==> src/rtl/instr_fetch_unit.sv <==
// Fetch stage: owns the PC, issues one word read at a time to instruction memory and hands
// each fetched word plus its PC to decode; redirects flush the current fetch.
module instr_fetch_unit #(
    parameter int unsigned          ADDR_W   = 32,
    parameter logic [ADDR_W-1:0]    RESET_PC = '0,
    parameter int unsigned          PC_INC   = 1
) (
    input  logic              clk,
    input  logic              rst,
    output logic              imem_req_valid,
    input  logic              imem_req_ready,
    output logic [ADDR_W-1:0] imem_addr,
    input  logic              imem_rsp_valid,
    input  logic [31:0]       imem_rsp_data,
    output logic              instr_valid,
    input  logic              instr_ready,
    output logic [31:0]       instr_out,
    output logic [ADDR_W-1:0] instr_pc,
    input  logic              redirect_valid,
    input  logic [ADDR_W-1:0] redirect_pc,
    output logic [31:0]       fetch_count
);

    typedef enum logic [1:0] {
        S_REQ  = 2'd0,
        S_WAIT = 2'd1,
        S_HOLD = 2'd2
    } state_t;

    state_t            state_q, state_d;
    logic [ADDR_W-1:0] pc_q, pc_d;
    logic              drop_q, drop_d;
    logic              req_valid_q, req_valid_d;
    logic              instr_valid_q, instr_valid_d;
    logic [31:0]       instr_out_q, instr_out_d;
    logic [ADDR_W-1:0] instr_pc_q, instr_pc_d;
    logic [31:0]       fetch_count_q, fetch_count_d;

    always_ff @(posedge clk) begin
        // NOTE: non-blocking assignments keep every register updating from pre-edge values.
        if (rst) begin
            state_q       <= S_REQ;
            pc_q          <= RESET_PC;
            drop_q        <= 1'b0;
            req_valid_q   <= 1'b1;
            instr_valid_q <= 1'b0;
            instr_out_q   <= '0;
            instr_pc_q    <= '0;
            fetch_count_q <= '0;
        end else begin
            state_q       <= state_d;
            pc_q          <= pc_d;
            drop_q        <= drop_d;
            req_valid_q   <= req_valid_d;
            instr_valid_q <= instr_valid_d;
            instr_out_q   <= instr_out_d;
            instr_pc_q    <= instr_pc_d;
            fetch_count_q <= fetch_count_d;
        end
    end

    always_comb begin
        // NOTE: every next-state signal gets its hold value first so no path infers a latch.
        state_d       = state_q;
        pc_d          = pc_q;
        drop_d        = drop_q;
        instr_valid_d = instr_valid_q;
        instr_out_d   = instr_out_q;
        instr_pc_d    = instr_pc_q;
        fetch_count_d = fetch_count_q;

        unique case (state_q)
            S_REQ: begin
                if (redirect_valid) begin
                    pc_d = redirect_pc;
                    // The old address was accepted; its response must be thrown away.
                    if (imem_req_ready) begin
                        drop_d  = 1'b1;
                        state_d = S_WAIT;
                    end
                end else if (imem_req_ready) begin
                    state_d = S_WAIT;
                end
            end
            S_WAIT: begin
                if (redirect_valid) begin
                    pc_d = redirect_pc;
                end
                if (imem_rsp_valid) begin
                    if (drop_q || redirect_valid) begin
                        drop_d  = 1'b0;
                        state_d = S_REQ;
                    end else begin
                        instr_out_d   = imem_rsp_data;
                        instr_pc_d    = pc_q;
                        instr_valid_d = 1'b1;
                        state_d       = S_HOLD;
                    end
                end else if (redirect_valid) begin
                    drop_d = 1'b1;
                end
            end
            S_HOLD: begin
                if (redirect_valid) begin
                    pc_d          = redirect_pc;
                    instr_valid_d = 1'b0;
                    state_d       = S_REQ;
                end else if (instr_ready) begin
                    pc_d          = pc_q + ADDR_W'(PC_INC);
                    fetch_count_d = fetch_count_q + 32'd1;
                    instr_valid_d = 1'b0;
                    state_d       = S_REQ;
                end
            end
            default: begin
                state_d = S_REQ;
            end
        endcase

        req_valid_d = (state_d == S_REQ);
    end

    assign imem_req_valid = req_valid_q;
    assign imem_addr      = pc_q;
    assign instr_valid    = instr_valid_q;
    assign instr_out      = instr_out_q;
    assign instr_pc       = instr_pc_q;
    assign fetch_count    = fetch_count_q;

endmodule

==> config.mk <==
export PLATFORM = asap7
export DESIGN_NAME = instr_fetch_unit
export DESIGN_NICKNAME = d
export VERILOG_FILES = /design/src/rtl/instr_fetch_unit.sv
export SDC_FILE = /design/constraint.sdc
export NUM_CORES = 1
export LEC_CHECK = 0
export ABC_AREA = 1
export BUFFER_PORTS_ARGS = -buffer_cell BUFx4_ASAP7_75t_R
export CAP_MARGIN = 20
export CORE_ASPECT_RATIO = 1.4
export CORE_MARGIN = 1
export CORE_UTILIZATION = 60
export CORNER = BC
export DETAILED_ROUTE_END_ITERATION = 16
export GPL_ROUTABILITY_DRIVEN = 1
export GPL_TIMING_DRIVEN = 1
export PLACE_DENSITY = 0.95
export SLEW_MARGIN = 20
export SYNTH_ARGS = -nofsm -noshare
export SYNTH_HDL_FRONTEND = slang
export SYNTH_SLANG_ARGS = --single-unit
==> constraint.sdc <==
# times in ps, capacitances in fF
create_clock -name clk -period 360 [get_ports clk]
set_clock_uncertainty 15 [all_clocks]
set_input_delay 90 -clock clk [delete_from_list [all_inputs] [get_ports clk]]
set_output_delay 90 -clock clk [all_outputs]
set_load 2 [all_outputs]
==> asap7_excerpts/config.mk <==
# Excerpt of asap7/config.mk
# A value set with ?= is a default, which the design's own settings replace.
export DONT_USE_CELLS          = *x1p*_ASAP7* *xp*_ASAP7*
export DONT_USE_CELLS          += SDF* ICG*
export IO_PLACER_H             ?= M4
export IO_PLACER_V             ?= M5
export MIN_ROUTING_LAYER       ?= M2
export MIN_CLK_ROUTING_LAYER   ?= M4
export MAX_ROUTING_LAYER       ?= M7
==> asap7_excerpts/tech.lef <==
# Excerpt of asap7/lef/asap7_tech_1x_201209.lef
LAYER M2
  TYPE ROUTING ;
  DIRECTION HORIZONTAL ;
  WIDTH 0.018 ;
  PITCH 0.045 0.036 ;
END M2
LAYER M3
  TYPE ROUTING ;
  DIRECTION VERTICAL ;
  PITCH 0.036 ;
  WIDTH 0.018 ;
END M3
LAYER M4
  TYPE ROUTING ;
  DIRECTION HORIZONTAL ;
  PITCH 0.048 ;
  WIDTH 0.024 ;
END M4
LAYER M5
  TYPE ROUTING ;
  DIRECTION VERTICAL ;
  PITCH 0.048 ;
  WIDTH 0.024 ;
END M5
LAYER M6
  TYPE ROUTING ;
  DIRECTION HORIZONTAL ;
  PITCH 0.064 ;
  WIDTH 0.032 ;
END M6
LAYER M7
  TYPE ROUTING ;
  DIRECTION VERTICAL ;
  PITCH 0.064 ;
  WIDTH 0.032 ;
  TYPE ROUTING ;
  DIRECTION VERTICAL ;
END M7
# Excerpt of asap7/lef/asap7sc7p5t_28_R_1x_220121a.lef
SITE asap7sc7p5t
  CLASS CORE ;
  SIZE 0.054 BY 0.270 ;
END asap7sc7p5t
==> asap7_excerpts/setRC.tcl <==
# Excerpt of asap7/setRC.tcl
# kohm/um and fF/um, for estimates until the routed wires are extracted.
set_layer_rc -layer M2 -resistance 4.62311E-02 -capacitance 1.84542E-01
set_layer_rc -layer M3 -resistance 3.63251E-02 -capacitance 1.53955E-01
set_layer_rc -layer M4 -resistance 2.03083E-02 -capacitance 1.89434E-01
set_layer_rc -layer M5 -resistance 1.93005E-02 -capacitance 1.71593E-01
set_layer_rc -layer M6 -resistance 1.18619E-02 -capacitance 1.76146E-01
set_layer_rc -layer M7 -resistance 1.25311E-02 -capacitance 1.47030E-01
set_wire_rc -signal -resistance 3.23151E-02 -capacitance 1.73323E-01
set_wire_rc -clock -resistance 5.13971E-02 -capacitance 1.44549E-01
==> asap7_excerpts/cells.lib <==
/* Parts of the Liberty data used for synthesis and timing (excerpt, values as in the source).
   Cells: for some kinds of gate, the type with the most instances after synthesis (run 1). It also
   covers part of the worst setup path after synthesis (run 1). Delay tables are given for some arcs
   of that path. Units and nominal conditions, the same in each file, are given once. Other cells,
   attributes and tables are omitted. */
/* asap7/lib/NLDM/asap7sc7p5t_INVBUF_RVT_FF_nldm_220122.lib.gz */
library (asap7sc7p5t_INVBUF_RVT_FF_nldm_211120) {
  delay_model : table_lookup;
  capacitive_load_unit (1,ff);
  leakage_power_unit : "1pW";
  time_unit : "1ps";
  voltage_unit : "1V";
  nom_temperature : 0;
  nom_voltage : 0.77;
  operating_conditions (PVT_0P77V_0C) {
    process : 1;
    temperature : 0;
    voltage : 0.77;
  }
  lu_table_template (delay_template_7x7_x1) {
    variable_1 : input_net_transition;
    variable_2 : total_output_net_capacitance;
  }
  cell (BUFx4f_ASAP7_75t_R) {
    area : 0.11664;
    pin (Y) {
      direction : output;
      function : "A";
      timing () {
        related_pin : "A";
        timing_sense : positive_unate;
        timing_type : combinational;
        cell_fall (delay_template_7x7_x1) {
          index_1 ("5, 10, 20, 40, 80, 160, 320");
          index_2 ("2.88, 5.76, 11.52, 23.04, 46.08, 92.16, 184.32");
          values ( \
            "12.8191, 15.0062, 18.7808, 25.7411, 39.3084, 66.2967, 120.204", \
            "14.5053, 16.6978, 20.4654, 27.4395, 41.0018, 67.9863, 121.897", \
            "17.5658, 19.7144, 23.497, 30.4303, 44.0261, 70.997, 124.906", \
            "22.1217, 24.4244, 28.3201, 35.3996, 48.9658, 75.9369, 129.852", \
            "28.497, 30.9928, 35.071, 42.2038, 55.8164, 82.6524, 136.587", \
            "37.385, 40.1285, 44.4614, 51.7337, 65.3104, 92.2917, 146.166", \
            "50.1911, 53.2921, 58.1079, 65.806, 79.5884, 106.472, 160.174" \
          );
        }
      }
    }
    pin (A) {
      direction : input;
      capacitance : 1.08995;
    }
  }
  cell (INVx1_ASAP7_75t_R) {
    area : 0.04374;
    leakage_power () {
      value : 32.6162;
    }
    pin (Y) {
      direction : output;
      function : "!A";
    }
    pin (A) {
      direction : input;
      capacitance : 0.683716;
    }
  }
}
/* asap7/lib/NLDM/asap7sc7p5t_OA_RVT_FF_nldm_211120.lib.gz */
library (asap7sc7p5t_OA_RVT_FF_nldm_211120) {
  cell (OA21x2_ASAP7_75t_R) {
    area : 0.10206;
    leakage_power () {
      value : 118.393;
    }
    pin (Y) {
      direction : output;
      function : "(A1 * B) + (A2 * B)";
    }
    pin (A1) {
      direction : input;
      capacitance : 0.618357;
    }
    pin (A2) {
      direction : input;
      capacitance : 0.64849;
    }
    pin (B) {
      direction : input;
      capacitance : 0.636321;
    }
  }
}
/* asap7/lib/NLDM/asap7sc7p5t_SIMPLE_RVT_FF_nldm_211120.lib.gz */
library (asap7sc7p5t_SIMPLE_RVT_FF_nldm_250407) {
  lu_table_template (delay_template_7x7) {
    variable_1 : input_net_transition;
    variable_2 : total_output_net_capacitance;
  }
  cell (AND3x1_ASAP7_75t_R) {
    area : 0.08748;
    pin (Y) {
      direction : output;
      function : "(A * B * C)";
      timing () {
        related_pin : "A";
        timing_sense : positive_unate;
        timing_type : combinational;
        cell_rise (delay_template_7x7) {
          index_1 ("5, 10, 20, 40, 80, 160, 320");
          index_2 ("0.72, 1.44, 2.88, 5.76, 11.52, 23.04, 46.08");
          values ( \
            "16.0344, 18.6404, 23.0903, 31.0843, 46.3355, 76.5464, 136.823", \
            "17.3127, 19.9042, 24.3472, 32.3537, 47.6155, 77.8285, 138.107", \
            "19.8466, 22.4517, 26.9087, 34.9106, 50.1874, 80.3965, 140.697", \
            "23.2598, 25.891, 30.4629, 38.6268, 53.9673, 84.1819, 144.492", \
            "28.0943, 30.7526, 35.2763, 43.4149, 58.9087, 89.3045, 149.595", \
            "34.8629, 37.6854, 42.2992, 50.426, 65.7889, 96.2693, 156.899", \
            "44.3464, 47.5245, 52.4611, 60.7998, 76.2058, 106.644, 167.15" \
          );
        }
      }
    }
    pin (A) {
      direction : input;
      capacitance : 0.653322;
    }
    pin (B) {
      direction : input;
      capacitance : 0.612447;
    }
    pin (C) {
      direction : input;
      capacitance : 0.645417;
    }
  }
  cell (NAND2x1_ASAP7_75t_R) {
    area : 0.08748;
    cell_leakage_power : 73.0228;
    leakage_power () {
      value : 73.0228;
    }
    pin (Y) {
      direction : output;
      function : "(!A) + (!B)";
    }
    pin (A) {
      direction : input;
      capacitance : 1.07898;
    }
    pin (B) {
      direction : input;
      capacitance : 1.08055;
    }
  }
  cell (NOR2x1_ASAP7_75t_R) {
    area : 0.08748;
    cell_leakage_power : 45.8729;
    leakage_power () {
      value : 45.8729;
    }
    pin (Y) {
      direction : output;
      function : "(!A * !B)";
    }
    pin (A) {
      direction : input;
      capacitance : 1.08944;
    }
    pin (B) {
      direction : input;
      capacitance : 1.10419;
    }
  }
  cell (NOR2x2_ASAP7_75t_R) {
    area : 0.1458;
    pin (Y) {
      direction : output;
      function : "(!A * !B)";
      timing () {
        related_pin : "B";
        timing_sense : negative_unate;
        timing_type : combinational;
        cell_fall (delay_template_7x7) {
          index_1 ("5, 10, 20, 40, 80, 160, 320");
          index_2 ("1.44, 2.88, 5.76, 11.52, 23.04, 46.08, 92.16");
          values ( \
            "5.86813, 7.70801, 11.1926, 17.9782, 31.4243, 58.2218, 111.784", \
            "7.20706, 9.18673, 12.7118, 19.545, 33.0224, 59.8424, 113.377", \
            "8.93499, 11.553, 15.7468, 22.679, 36.2024, 63.0602, 116.682", \
            "11.2469, 14.6501, 20.1329, 28.7236, 42.6161, 69.531, 123.135", \
            "14.3224, 18.793, 26.023, 37.358, 54.6758, 82.4575, 136.105", \
            "18.4472, 24.3319, 33.7411, 48.7668, 71.5415, 106.529, 162.142", \
            "23.7494, 31.6237, 44.0818, 63.6772, 93.9787, 140.067, 210.148" \
          );
        }
      }
    }
    pin (A) {
      direction : input;
      capacitance : 2.10831;
    }
    pin (B) {
      direction : input;
      capacitance : 2.22658;
    }
  }
}
/* asap7/lib/NLDM/asap7sc7p5t_SEQ_RVT_FF_nldm_220123.lib */
library (asap7sc7p5t_SEQ_RVT_FF_nldm_220123) {
  cell (DFFHQNx1_ASAP7_75t_R) {
    area : 0.2916;
    leakage_power () {
      value : 150.698;
    }
    pin (QN) {
      direction : output;
      function : "IQN";
    }
    pin (CLK) {
      direction : input;
      capacitance : 0.52201;
    }
    pin (D) {
      direction : input;
      capacitance : 0.62135;
    }
    ff (IQN,IQNN) {
      clocked_on : "CLK";
      next_state : "!D";
    }
  }
}
# Word-level counts from Yosys, hierarchy flattened

Index checks and enable logic that the tools add are counted.

$add $sub $neg: 2
Equal/unequal tests: 10
Muxes and demuxes: 21
Bitwise logic cells: 2
Reductions and logical operators: 12

Operators with widths:

| cell                                                                   | count |
|---|---|
| 32-bit two-way mux                                                     | 3 |
| 32-bit by 1-bit adder with 32-bit output (second input constant)       | 2 |
| 32-bit one-hot mux with 2 select lines                                 | 1 |
| 2-bit two-way mux                                                      | 5 |
| 1-bit two-way mux                                                      | 9 |
| 3-bit != test (second input constant)                                  | 3 |
| 3-bit AND reduction                                                    | 3 |
| 2-bit != test (second input constant)                                  | 4 |
| 2-bit one-hot mux with 3 select lines                                  | 1 |
| 2-bit nonzero test                                                     | 3 |
| 5-bit AND reduction                                                    | 1 |
| 2-bit zero test                                                        | 2 |
| 1-bit one-hot mux with 2 select lines                                  | 2 |
| 4-bit AND reduction                                                    | 1 |
| 2-bit by 1-bit equality test with 1-bit output (second input constant) | 1 |
| 2-bit equality test (second input constant)                            | 1 |
| 2-bit by 1-bit != test with 1-bit output (second input constant)       | 1 |
| 1-bit NOT                                                              | 2 |
| 2-bit OR reduction                                                     | 1 |
| 1-bit logical OR                                                       | 1 |

Register bits after elaboration: 133
Bits of input ports: 70
Output and inout bits: 130
Logic and storage cells: 55

# Longest topological paths before layout

Gate-level depths: netlist (run 1).

Depth after elaboration: 5
Gate-level depth with buffers: 10

# Least setup slack after synthesis (run 1)

No wires, ideal clock.

Kind: input to register
From: input redirect_valid
To: register fetch_count_q[10], in the netlist fetch_count[10]
Data arrival time: 206.2 ps
Setup slack: 123.5 ps
Cell stages on the path: 9
Path buffers: 1
Cell sequence: NOR2x2 > AND3x1 > BUFx4f > NAND2x2 > NOR2x2 > INVx3 > NOR2x2 > NAND2x1 > AND3x1

Longest elaborated chain between the ends: 2

Ends and longest elaborated chain:

| item                          | line | RTL |
|---|---|---|
| start: declaration            | 19   | `input logic redirect_valid,` |
| 1-bit NOT (no line)           | n/a  |  |
| 3-bit AND reduction (no line) | n/a  |  |
| end signal: assignment        | 58   | `fetch_count_q <= fetch_count_d;` |
| end: declaration              | 37   | `logic [31:0] fetch_count_q, fetch_count_d;` |

No other way between the ends.
A chain may end at the register's enable or synchronous reset.

# Worst setup path in the final report (run 1)

From: register pc_q[23], in the netlist imem_addr[23]
To: output imem_addr[23]

RTL lines:

| item                     | line | RTL |
|---|---|---|
| start: declaration       | 31   | `logic [ADDR_W-1:0] pc_q, pc_d;` |
| start signal: assignment | 52   | `pc_q <= pc_d;` |
| end: declaration         | 12   | `output logic [ADDR_W-1:0] imem_addr,` |

No word-level cell between the ends.

# Cells and area after synthesis (run 1), for the excerpt's cell types

Instances and area:

| library cell     | count | area of all instances (sq um) |
|---|---|---|
| OA21x2           | 168   | 17.146 |
| INVx1            | 157   | 6.867 |
| DFFHQNx1         | 133   | 38.783 |
| NAND2x1          | 122   | 10.673 |
| NOR2x1           | 112   | 9.798 |
| AND3x1           | 15    | 1.312 |
| NOR2x2           | 5     | 0.729 |
| BUFx4f           | 1     | 0.117 |
| other types (23) | 257   | 28.023 |
| all cells        | 970   | 113.447 |

# Cell delays on the worst setup path before layout (run 1)

No wires, ideal clock.

Kind: input to register
Input arrival: 90.0 ps

Arc by arc:

| library cell | arc    | transitions  | input slew (ps) | fanout | load capacitance (fF) | cell delay (ps) |
|---|---|---|---|---|---|---|
| NOR2x2       | B -> Y | rise -> fall | 0.0             | 3      | 1.91                  | 5.1 |
| AND3x1       | A -> Y | fall -> fall | 15.1            | 1      | 1.09                  | 14.1 |
| BUFx4f       | A -> Y | fall -> fall | 8.4             | 6      | 5.77                  | 16.1 |
| NAND2x2      | B -> Y | fall -> rise | 10.5            | 6      | 6.30                  | 14.9 |
| NOR2x2       | B -> Y | rise -> fall | 24.4            | 4      | 5.03                  | 15.6 |
| INVx3        | A -> Y | fall -> rise | 20.0            | 3      | 3.74                  | 10.5 |
| NOR2x2       | B -> Y | rise -> fall | 12.8            | 2      | 2.06                  | 8.6 |
| NAND2x1      | B -> Y | fall -> rise | 14.5            | 2      | 1.74                  | 12.1 |
| AND3x1       | A -> Y | rise -> rise | 18.6            | 1      | 0.62                  | 19.1 |

Data arrival time: 206.2 ps
Required time: 329.7 ps
Setup slack: 123.5 ps

==> results of run 1 <==
==> synth_stat cells, types with 3 or more instances <==
cell	count
AND2x2	34
AND3x1	15
AO21x1	24
AOI211x1	4
AOI21x1	51
BUFx2	35
BUFx3	9
DFFHQNx1	133
INVx1	157
INVx2	3
NAND2x1	122
NAND2x2	4
NAND3x1	14
NOR2x1	112
NOR2x2	5
NOR3x1	14
OA211x2	5
OA21x2	168
OAI21x1	47
==> layout make-up <==
class | count | area (sq um) | area share [%]
well taps | 118 | 3.441 | 2.450
flip-flops and latches | 133 | 38.78 | 27.61
multi-input cells | 629 | 63.88 | 45.48
inverters | 162 | 7.203 | 5.128
clock buffers | 18 | 3.485 | 2.481
repair buffers | 211 | 21.59 | 15.37
clock inverters | 14 | 2.070 | 1.474
==> flip-flops by register name (all words and copies together), names as in the netlist <==
register / cells
imem_req_valid: 1
instr_valid: 1
imem_addr: 32
fetch_count: 32
instr_pc: 32
instr_out: 32
state_q: 2
drop_q: 1
==> routing by layer <==
metal	GRT usage, %	vias to the layer above	part of all wire, %	wire (um)
M1	-	3446	-	-
M2	23.93	4592	31	790
M3	28.49	538	53	1367
M4	4.427	150	10	259
M5	5.233	0	6.1	157
M6	0	0	0	0
M7	0	-	0	0
==> report_power, final <==
part	leakage (nW)	total [mW]	switching (mW)	internal (mW)
combinational	64.8	0.195	0.0913	0.103
clock	4.45	0.572	0.272	0.300
sequential	21.8	0.602	0.0174	0.585
total	91.0	1.37	0.381	0.988
==> worst max path at each step <==
stage,start,to,slack (ps),depth (start not counted)
after floorplan,redirect_valid,fetch_count[10]$_SDFFE_PP0P_,123,9
after global placement,redirect_valid,fetch_count[13]$_SDFFE_PP0P_,75,9
after detailed placement,redirect_valid,fetch_count[7]$_SDFFE_PP0P_,73,8
after CTS,imem_addr[23]$_SDFFE_PP0P_,imem_addr[23],91,2
after global routing,imem_addr[23]$_SDFFE_PP0P_,imem_addr[23],86,2
final,imem_addr[23]$_SDFFE_PP0P_,imem_addr[23],92,2
==> cell families (layout without fill, tap and decap cells) <==
group	after synthesis	after routing	synth area share [%]
xor+xnor	1	1	0.1414
flops	133	133	34.19
buf+inv	208	405	9.510
compound gates	303	303	28.75
simple gates	325	325	27.41
==> per-stage QoR <==
step / utilization (%) / cell area (sq um) / total power, mW / hold slack [ps]
6_report: 76.29 / 140.4 / 1.369 / 28.34
5_1_grt: 76.29 / 140.4 / 1.399 / 26.60
4_1_cts: 76.29 / 140.4 / 1.372 / 28.65
3_5_place_dp: 73.28 / 134.9 / 0.8137 / 28.38
3_3_place_gp: 73.28 / 134.9 / 0.8117 / 28.06
2_1_floorplan: - / 113.4 / 0.7406 / 26.52
==> flow_metrics.py, run 1 <==
metrics = {
    "placed_design": {
        "dp_hpwl_um": 1981,
        "place_congestion": 0.5541,
        "port_buffers": 199,
        "placedCellCount": 1253,
        "post-place-ws_ps": 72.60,
    },
    "clock_network": {
        "path_clk_slew_ps": 13,
        "clk_latency_ps": 63,
        "cts_setup_buffers": 0,
        "cts_tree": "done",
        "clkSinkCount": 133,
        "postCtsHoldBufs": 0,
        "cts_buffer_depth": 2,
        "cts_resized": 0,
        "numCtsBuffers": 17,
        "htree_levels": 4,
        "clock-root-buffer": "BUFx4",
    },
    "timing": {
        "fmax_mhz": 3726,
        "slew_headroom_pct": 55.45,
        "finalCritPeriodShare_pct": 74.54,
        "worstMarginPinSlew_ps": 142.6,
        "grt_setup_unrepaired": "no",
        "setup_violations": 0,
        "finalCriticalPeriod_ps": 268.4,
        "hold_viol": 0,
        "final_max_slew_viol_count": 0,
        "tns_ps": 0,
        "setup_ws_ps": 91.65,
    },
    "floorplanning": {
        "die_w_um": 13.62,
        "dieHeight_um": 18.27,
        "ios": 200,
        "num_rows": 59,
        "core_sq_um": 184.1,
        "start_util_pct": 61.63,
        "die-area_sq_um": 248.8,
    },
    "yosys": {
        "netlist_top_cells_area": "DFFHQNx1 34%, OA21x2 15%, NAND2x1 9.4%",
        "async_reset_ff_share_pct": 0,
        "syn-num-nets": 1040,
        "synthCells": 970,
        "syn-cell-area_sq_um": 113.4,
        "synth_top_area_share_pct": 34.19,
        "synth_flop_cell": "DFFHQNx1",
        "ys_seq_elements": 133,
        "yosysSeqAreaShare_pct": 34.19,
        "yosys.area.top_type": "DFFHQNx1",
        "yosysUniqueCellTypes": 31,
        "synth_area_per_cell_sq_um": 0.1170,
        "synth_warnings": 1,
    },
    "critical_path": {
        "path_buf_inv": 2,
        "rrSetupSlack_ps": 113,
        "critPathCaptureType": "output port",
        "worstSetupPathType": "reg -> out",
        "timing.rr.start": "state_q[1]$_SDFF_PP0_",
        "cp_slowest_cell": "DFFHQNx1",
        "rr_endpoint": "imem_addr[10]$_SDFFE_PP0P_",
        "critical_path.top_delay_family": "buffers and inverters",
        "r2r_cells": 8,
        "crit_fanout": 5,
        "crit_required_ps": 255,
        "crit_chain": "INVx1 -> BUFx4",
        "startpoint_type": "flip-flop",
        "max_stage_delay_ps": 49,
        "worst_ep_arrival_time_ps": 163,
    },
    "finish": {
        "filler_cell_count": 892,
        "nets": 1224,
        "layout-drive-gt1-share_pct": 40.27,
        "antenna_cells": 0,
        "layout_common_cells": "200 x BUFx4, 168 x OA21x2, 156 x INVx1",
        "area.growth.synth_to_final_pct": 23.80,
        "fin_cells": 1285,
        "final_common_cell": "BUFx4",
    },
    "global_routing": {
        "grt_max_degree": 67,
        "grt_util_all_layers_pct": 12.81,
        "gr-total-overflow": 0,
        "first_global_vias": 8509,
        "grt_pass1_wl_um": 4086,
    },
    "worst_hold_path": {
        "hp-class": "reg -> reg",
        "min_to": "imem_addr[9]$_SDFFE_PP0P_",
        "hold_depth": 1,
        "worstHoldStart": "imem_addr[9]$_SDFFE_PP0P_",
    },
    "route": {
        "wl_um": 2575,
        "drt_iter0_drc": 114,
        "via_count": 8726,
        "firstDrtPassIters": 3,
        "via_per_inst": 6.791,
        "wl_per_cell_um": 2.004,
        "drc_errors": 0,
        "ant_nets": 0,
    },
    "pwr": {
        "p_leak_nw": 91.03,
        "irDropWorstVdd_mv": 4.511,
        "power-per-cell-area_mw_per_mm2": 9745,
    },
    "run": {
        "maxCapViolations": 0,
    },
    "status": {
        "outcome": "finished clean",
    },
}
(Power assumes the default switching activity.)
==> run 2, diff against run 1 <==
CORE_UTILIZATION = 56   (was 60)
PLACE_DENSITY = 0.94   (was 0.95)
clock period = 260 ps   (was 360 ps; I/O delays follow)
==> run 2 against run 1 <==
Worst setup slack got worse by 74 ps. Largest power group is now the clock network. Sequential share of layout area decreased by 0.25 points. First-iteration DRC count increased by 36%. Flip-flop and latch count unchanged. Combinational power increased by 39%. Register-to-register slack got worse by 96 ps. Count of clock-buffer cells in the layout increased by 5. Via count decreased by 0.85%. Cell area increased by 0.90%. Worst hold slack got worse by 22 ps. Final cell count increased by 1.2%. Die area increased by 6.2%.
==> flow_metrics.py, run 2 (same netlist as run 1, synthesis figures left out) <==
metrics = {
    "pwr": {
        "swShare_pct": 24.54,
        "p_comb_share_pct": 13.6,
        "irDropWorstVdd_mv": 6.873,
        "pwr-share-clk_pct": 44.6,
        "power-per-cell-area_mw_per_mm2": 14080,
        "power_mw": 1.996,
        "p_leak_nw": 93.25,
        "p_seq_share_pct": 41.8,
        "internal_power_mw": 1.506,
        "power.net_switching_mw": 0.4898,
    },
    "floorplanning": {
        "dieHeight_um": 18.84,
        "num_rows": 62,
        "die_w_um": 14.03,
        "start_util_pct": 56.53,
        "core_sq_um": 200.7,
        "die-area_sq_um": 264.3,
        "ios": 200,
    },
    "global_routing": {
        "grt_util_all_layers_pct": 12.03,
        "grt_max_degree": 72,
        "first_global_vias": 8516,
        "gr-total-overflow": 0,
        "grt_pass1_wl_um": 4077,
    },
    "placed_design": {
        "placedCellCount": 1269,
        "post-place-ws_ps": 10.34,
        "place_area_sq_um": 136.1,
        "dp_hpwl_um": 2032,
        "place_congestion": 0.5562,
        "port_buffers": 199,
    },
    "critical_path": {
        "worstSetupPathType": "reg -> reg",
        "crit_fanout": 46,
        "critical_path.top_delay_family": "simple AND/OR/NAND/NOR gates",
        "crit_required_ps": 303,
        "worst_ep_arrival_time_ps": 286,
        "path_buf_inv": 1,
        "crit_chain": "NOR2x2 -> BUFx6f -> NAND2x1 -> NOR2x1 -> AO21x1 -> NAND2x1 -> AOI21x1",
        "path_common_cell": "NAND2x1",
        "r2r_cells": 7,
        "rr_endpoint": "imem_addr[7]$_SDFFE_PP0P_",
        "startpoint_type": "flip-flop",
        "critPathCaptureType": "flip-flop",
        "timing.rr.start": "state_q[1]$_SDFF_PP0_",
        "crit_cells": 7,
        "max_stage_delay_ps": 51,
        "rrSetupSlack_ps": 17,
        "cp_slowest_cell": "DFFHQNx1",
    },
    "timing": {
        "final_max_slew_viol_count": 0,
        "hold_viol": 0,
        "setup_violations": 0,
        "worstMarginPinSlew_ps": 142.7,
        "slew_headroom_pct": 55.41,
        "finalCriticalPeriod_ps": 242.5,
        "grt_setup_unrepaired": "no",
        "setup_ws_ps": 17.47,
        "hold_ws_ps": 5.918,
        "finalCritPeriodShare_pct": 93.28,
        "fmax_mhz": 4123,
        "tns_ps": 0,
    },
    "finish": {
        "final_util_pct": 70.62,
        "final_common_cell": "BUFx4",
        "antenna_cells": 0,
        "layout_common_cells": "200 x BUFx4, 168 x OA21x2, 156 x INVx1",
        "fin_area_sq_um": 141.7,
        "nets": 1234,
        "area.growth.synth_to_final_pct": 24.92,
        "final-seq-area_sq_um": 38.78,
        "filler_cell_count": 1000,
        "layout-drive-gt1-share_pct": 40.73,
        "fin_cells": 1300,
        "multi_input_area_sq_um": 63.88,
    },
    "clock_network": {
        "postCtsHoldBufs": 0,
        "cts_buffer_depth": 2,
        "clk_latency_ps": 65,
        "clkSinkCount": 133,
        "numCtsBuffers": 17,
        "cts_setup_buffers": 0,
        "clock-root-buffer": "BUFx4",
        "htree_levels": 4,
        "path_clk_slew_ps": 12,
        "cts_tree": "done",
        "cts_resized": 0,
    },
    "run": {
        "maxCapViolations": 0,
    },
    "route": {
        "wl_m4_um": 251,
        "drt_iter0_drc": 155,
        "highest_layer": "M5",
        "drc_errors": 0,
        "wl_per_cell_um": 1.972,
        "wl_m3_um": 1367,
        "via_count": 8652,
        "ant_nets": 0,
        "via_per_inst": 6.655,
        "m2Wirelength_um": 781,
        "firstDrtPassIters": 3,
        "wl_um": 2564,
    },
    "worst_hold_path": {
        "hp-class": "in -> reg",
        "worstHoldStart": "imem_rsp_data[5]",
        "min_to": "instr_out[5]$_SDFFE_PP0P_",
        "hold_depth": 2,
    },
    "status": {
        "outcome": "finished clean",
    },
}
-- run 2: changes by cell type in the layout (fill, tap and decap cells not counted), sizes merged --
cell / previous run / this run
BUF: 229 / 244
CKINVDC: 3 / 0
INV: 173 / 170
-- run 2: per-layer routing --
metal,GRT usage [%],vias to the layer above
M1,-,3465
M2,22.21,4551
M3,26.45,494
M4,4.330,142
M5,5.310,0
M6,0,0
M7,0,-
-- run 2: area by class of cell --
type                       count  share of cell area (%)
multi-input combinational    629                   45.07
sequential                   133                   27.37
timing repair buffer         221                   15.98
inverter                     162                   5.082
clock buffer                  23                   3.457
tap                          124                   2.551
clock inverter                 8                  0.4938
-- run 2: power by group through the flow --
stage	Sequential, mW	Combinational, mW	Clock, mW
2_1_floorplan	0.855	0.171	0
3_3_place_gp	0.857	0.268	0
3_5_place_dp	0.858	0.270	0
4_1_cts	0.835	0.271	0.895
5_1_grt	0.835	0.281	0.921
6_report	0.835	0.271	0.890
-- run 2: how the worst max path moves through the flow --
stage / startpoint / slack, ps / to
after detailed placement: redirect_valid / 10 / fetch_count[10]$_SDFFE_PP0P_
after global placement: redirect_valid / 12 / fetch_count[13]$_SDFFE_PP0P_
after floorplan: redirect_valid / 48 / fetch_count[10]$_SDFFE_PP0P_
after CTS: imem_addr[23]$_SDFFE_PP0P_ / 16 / imem_addr[23]
final: state_q[1]$_SDFF_PP0_ / 17 / imem_addr[7]$_SDFFE_PP0P_
after global routing: imem_addr[23]$_SDFFE_PP0P_ / 12 / imem_addr[23]
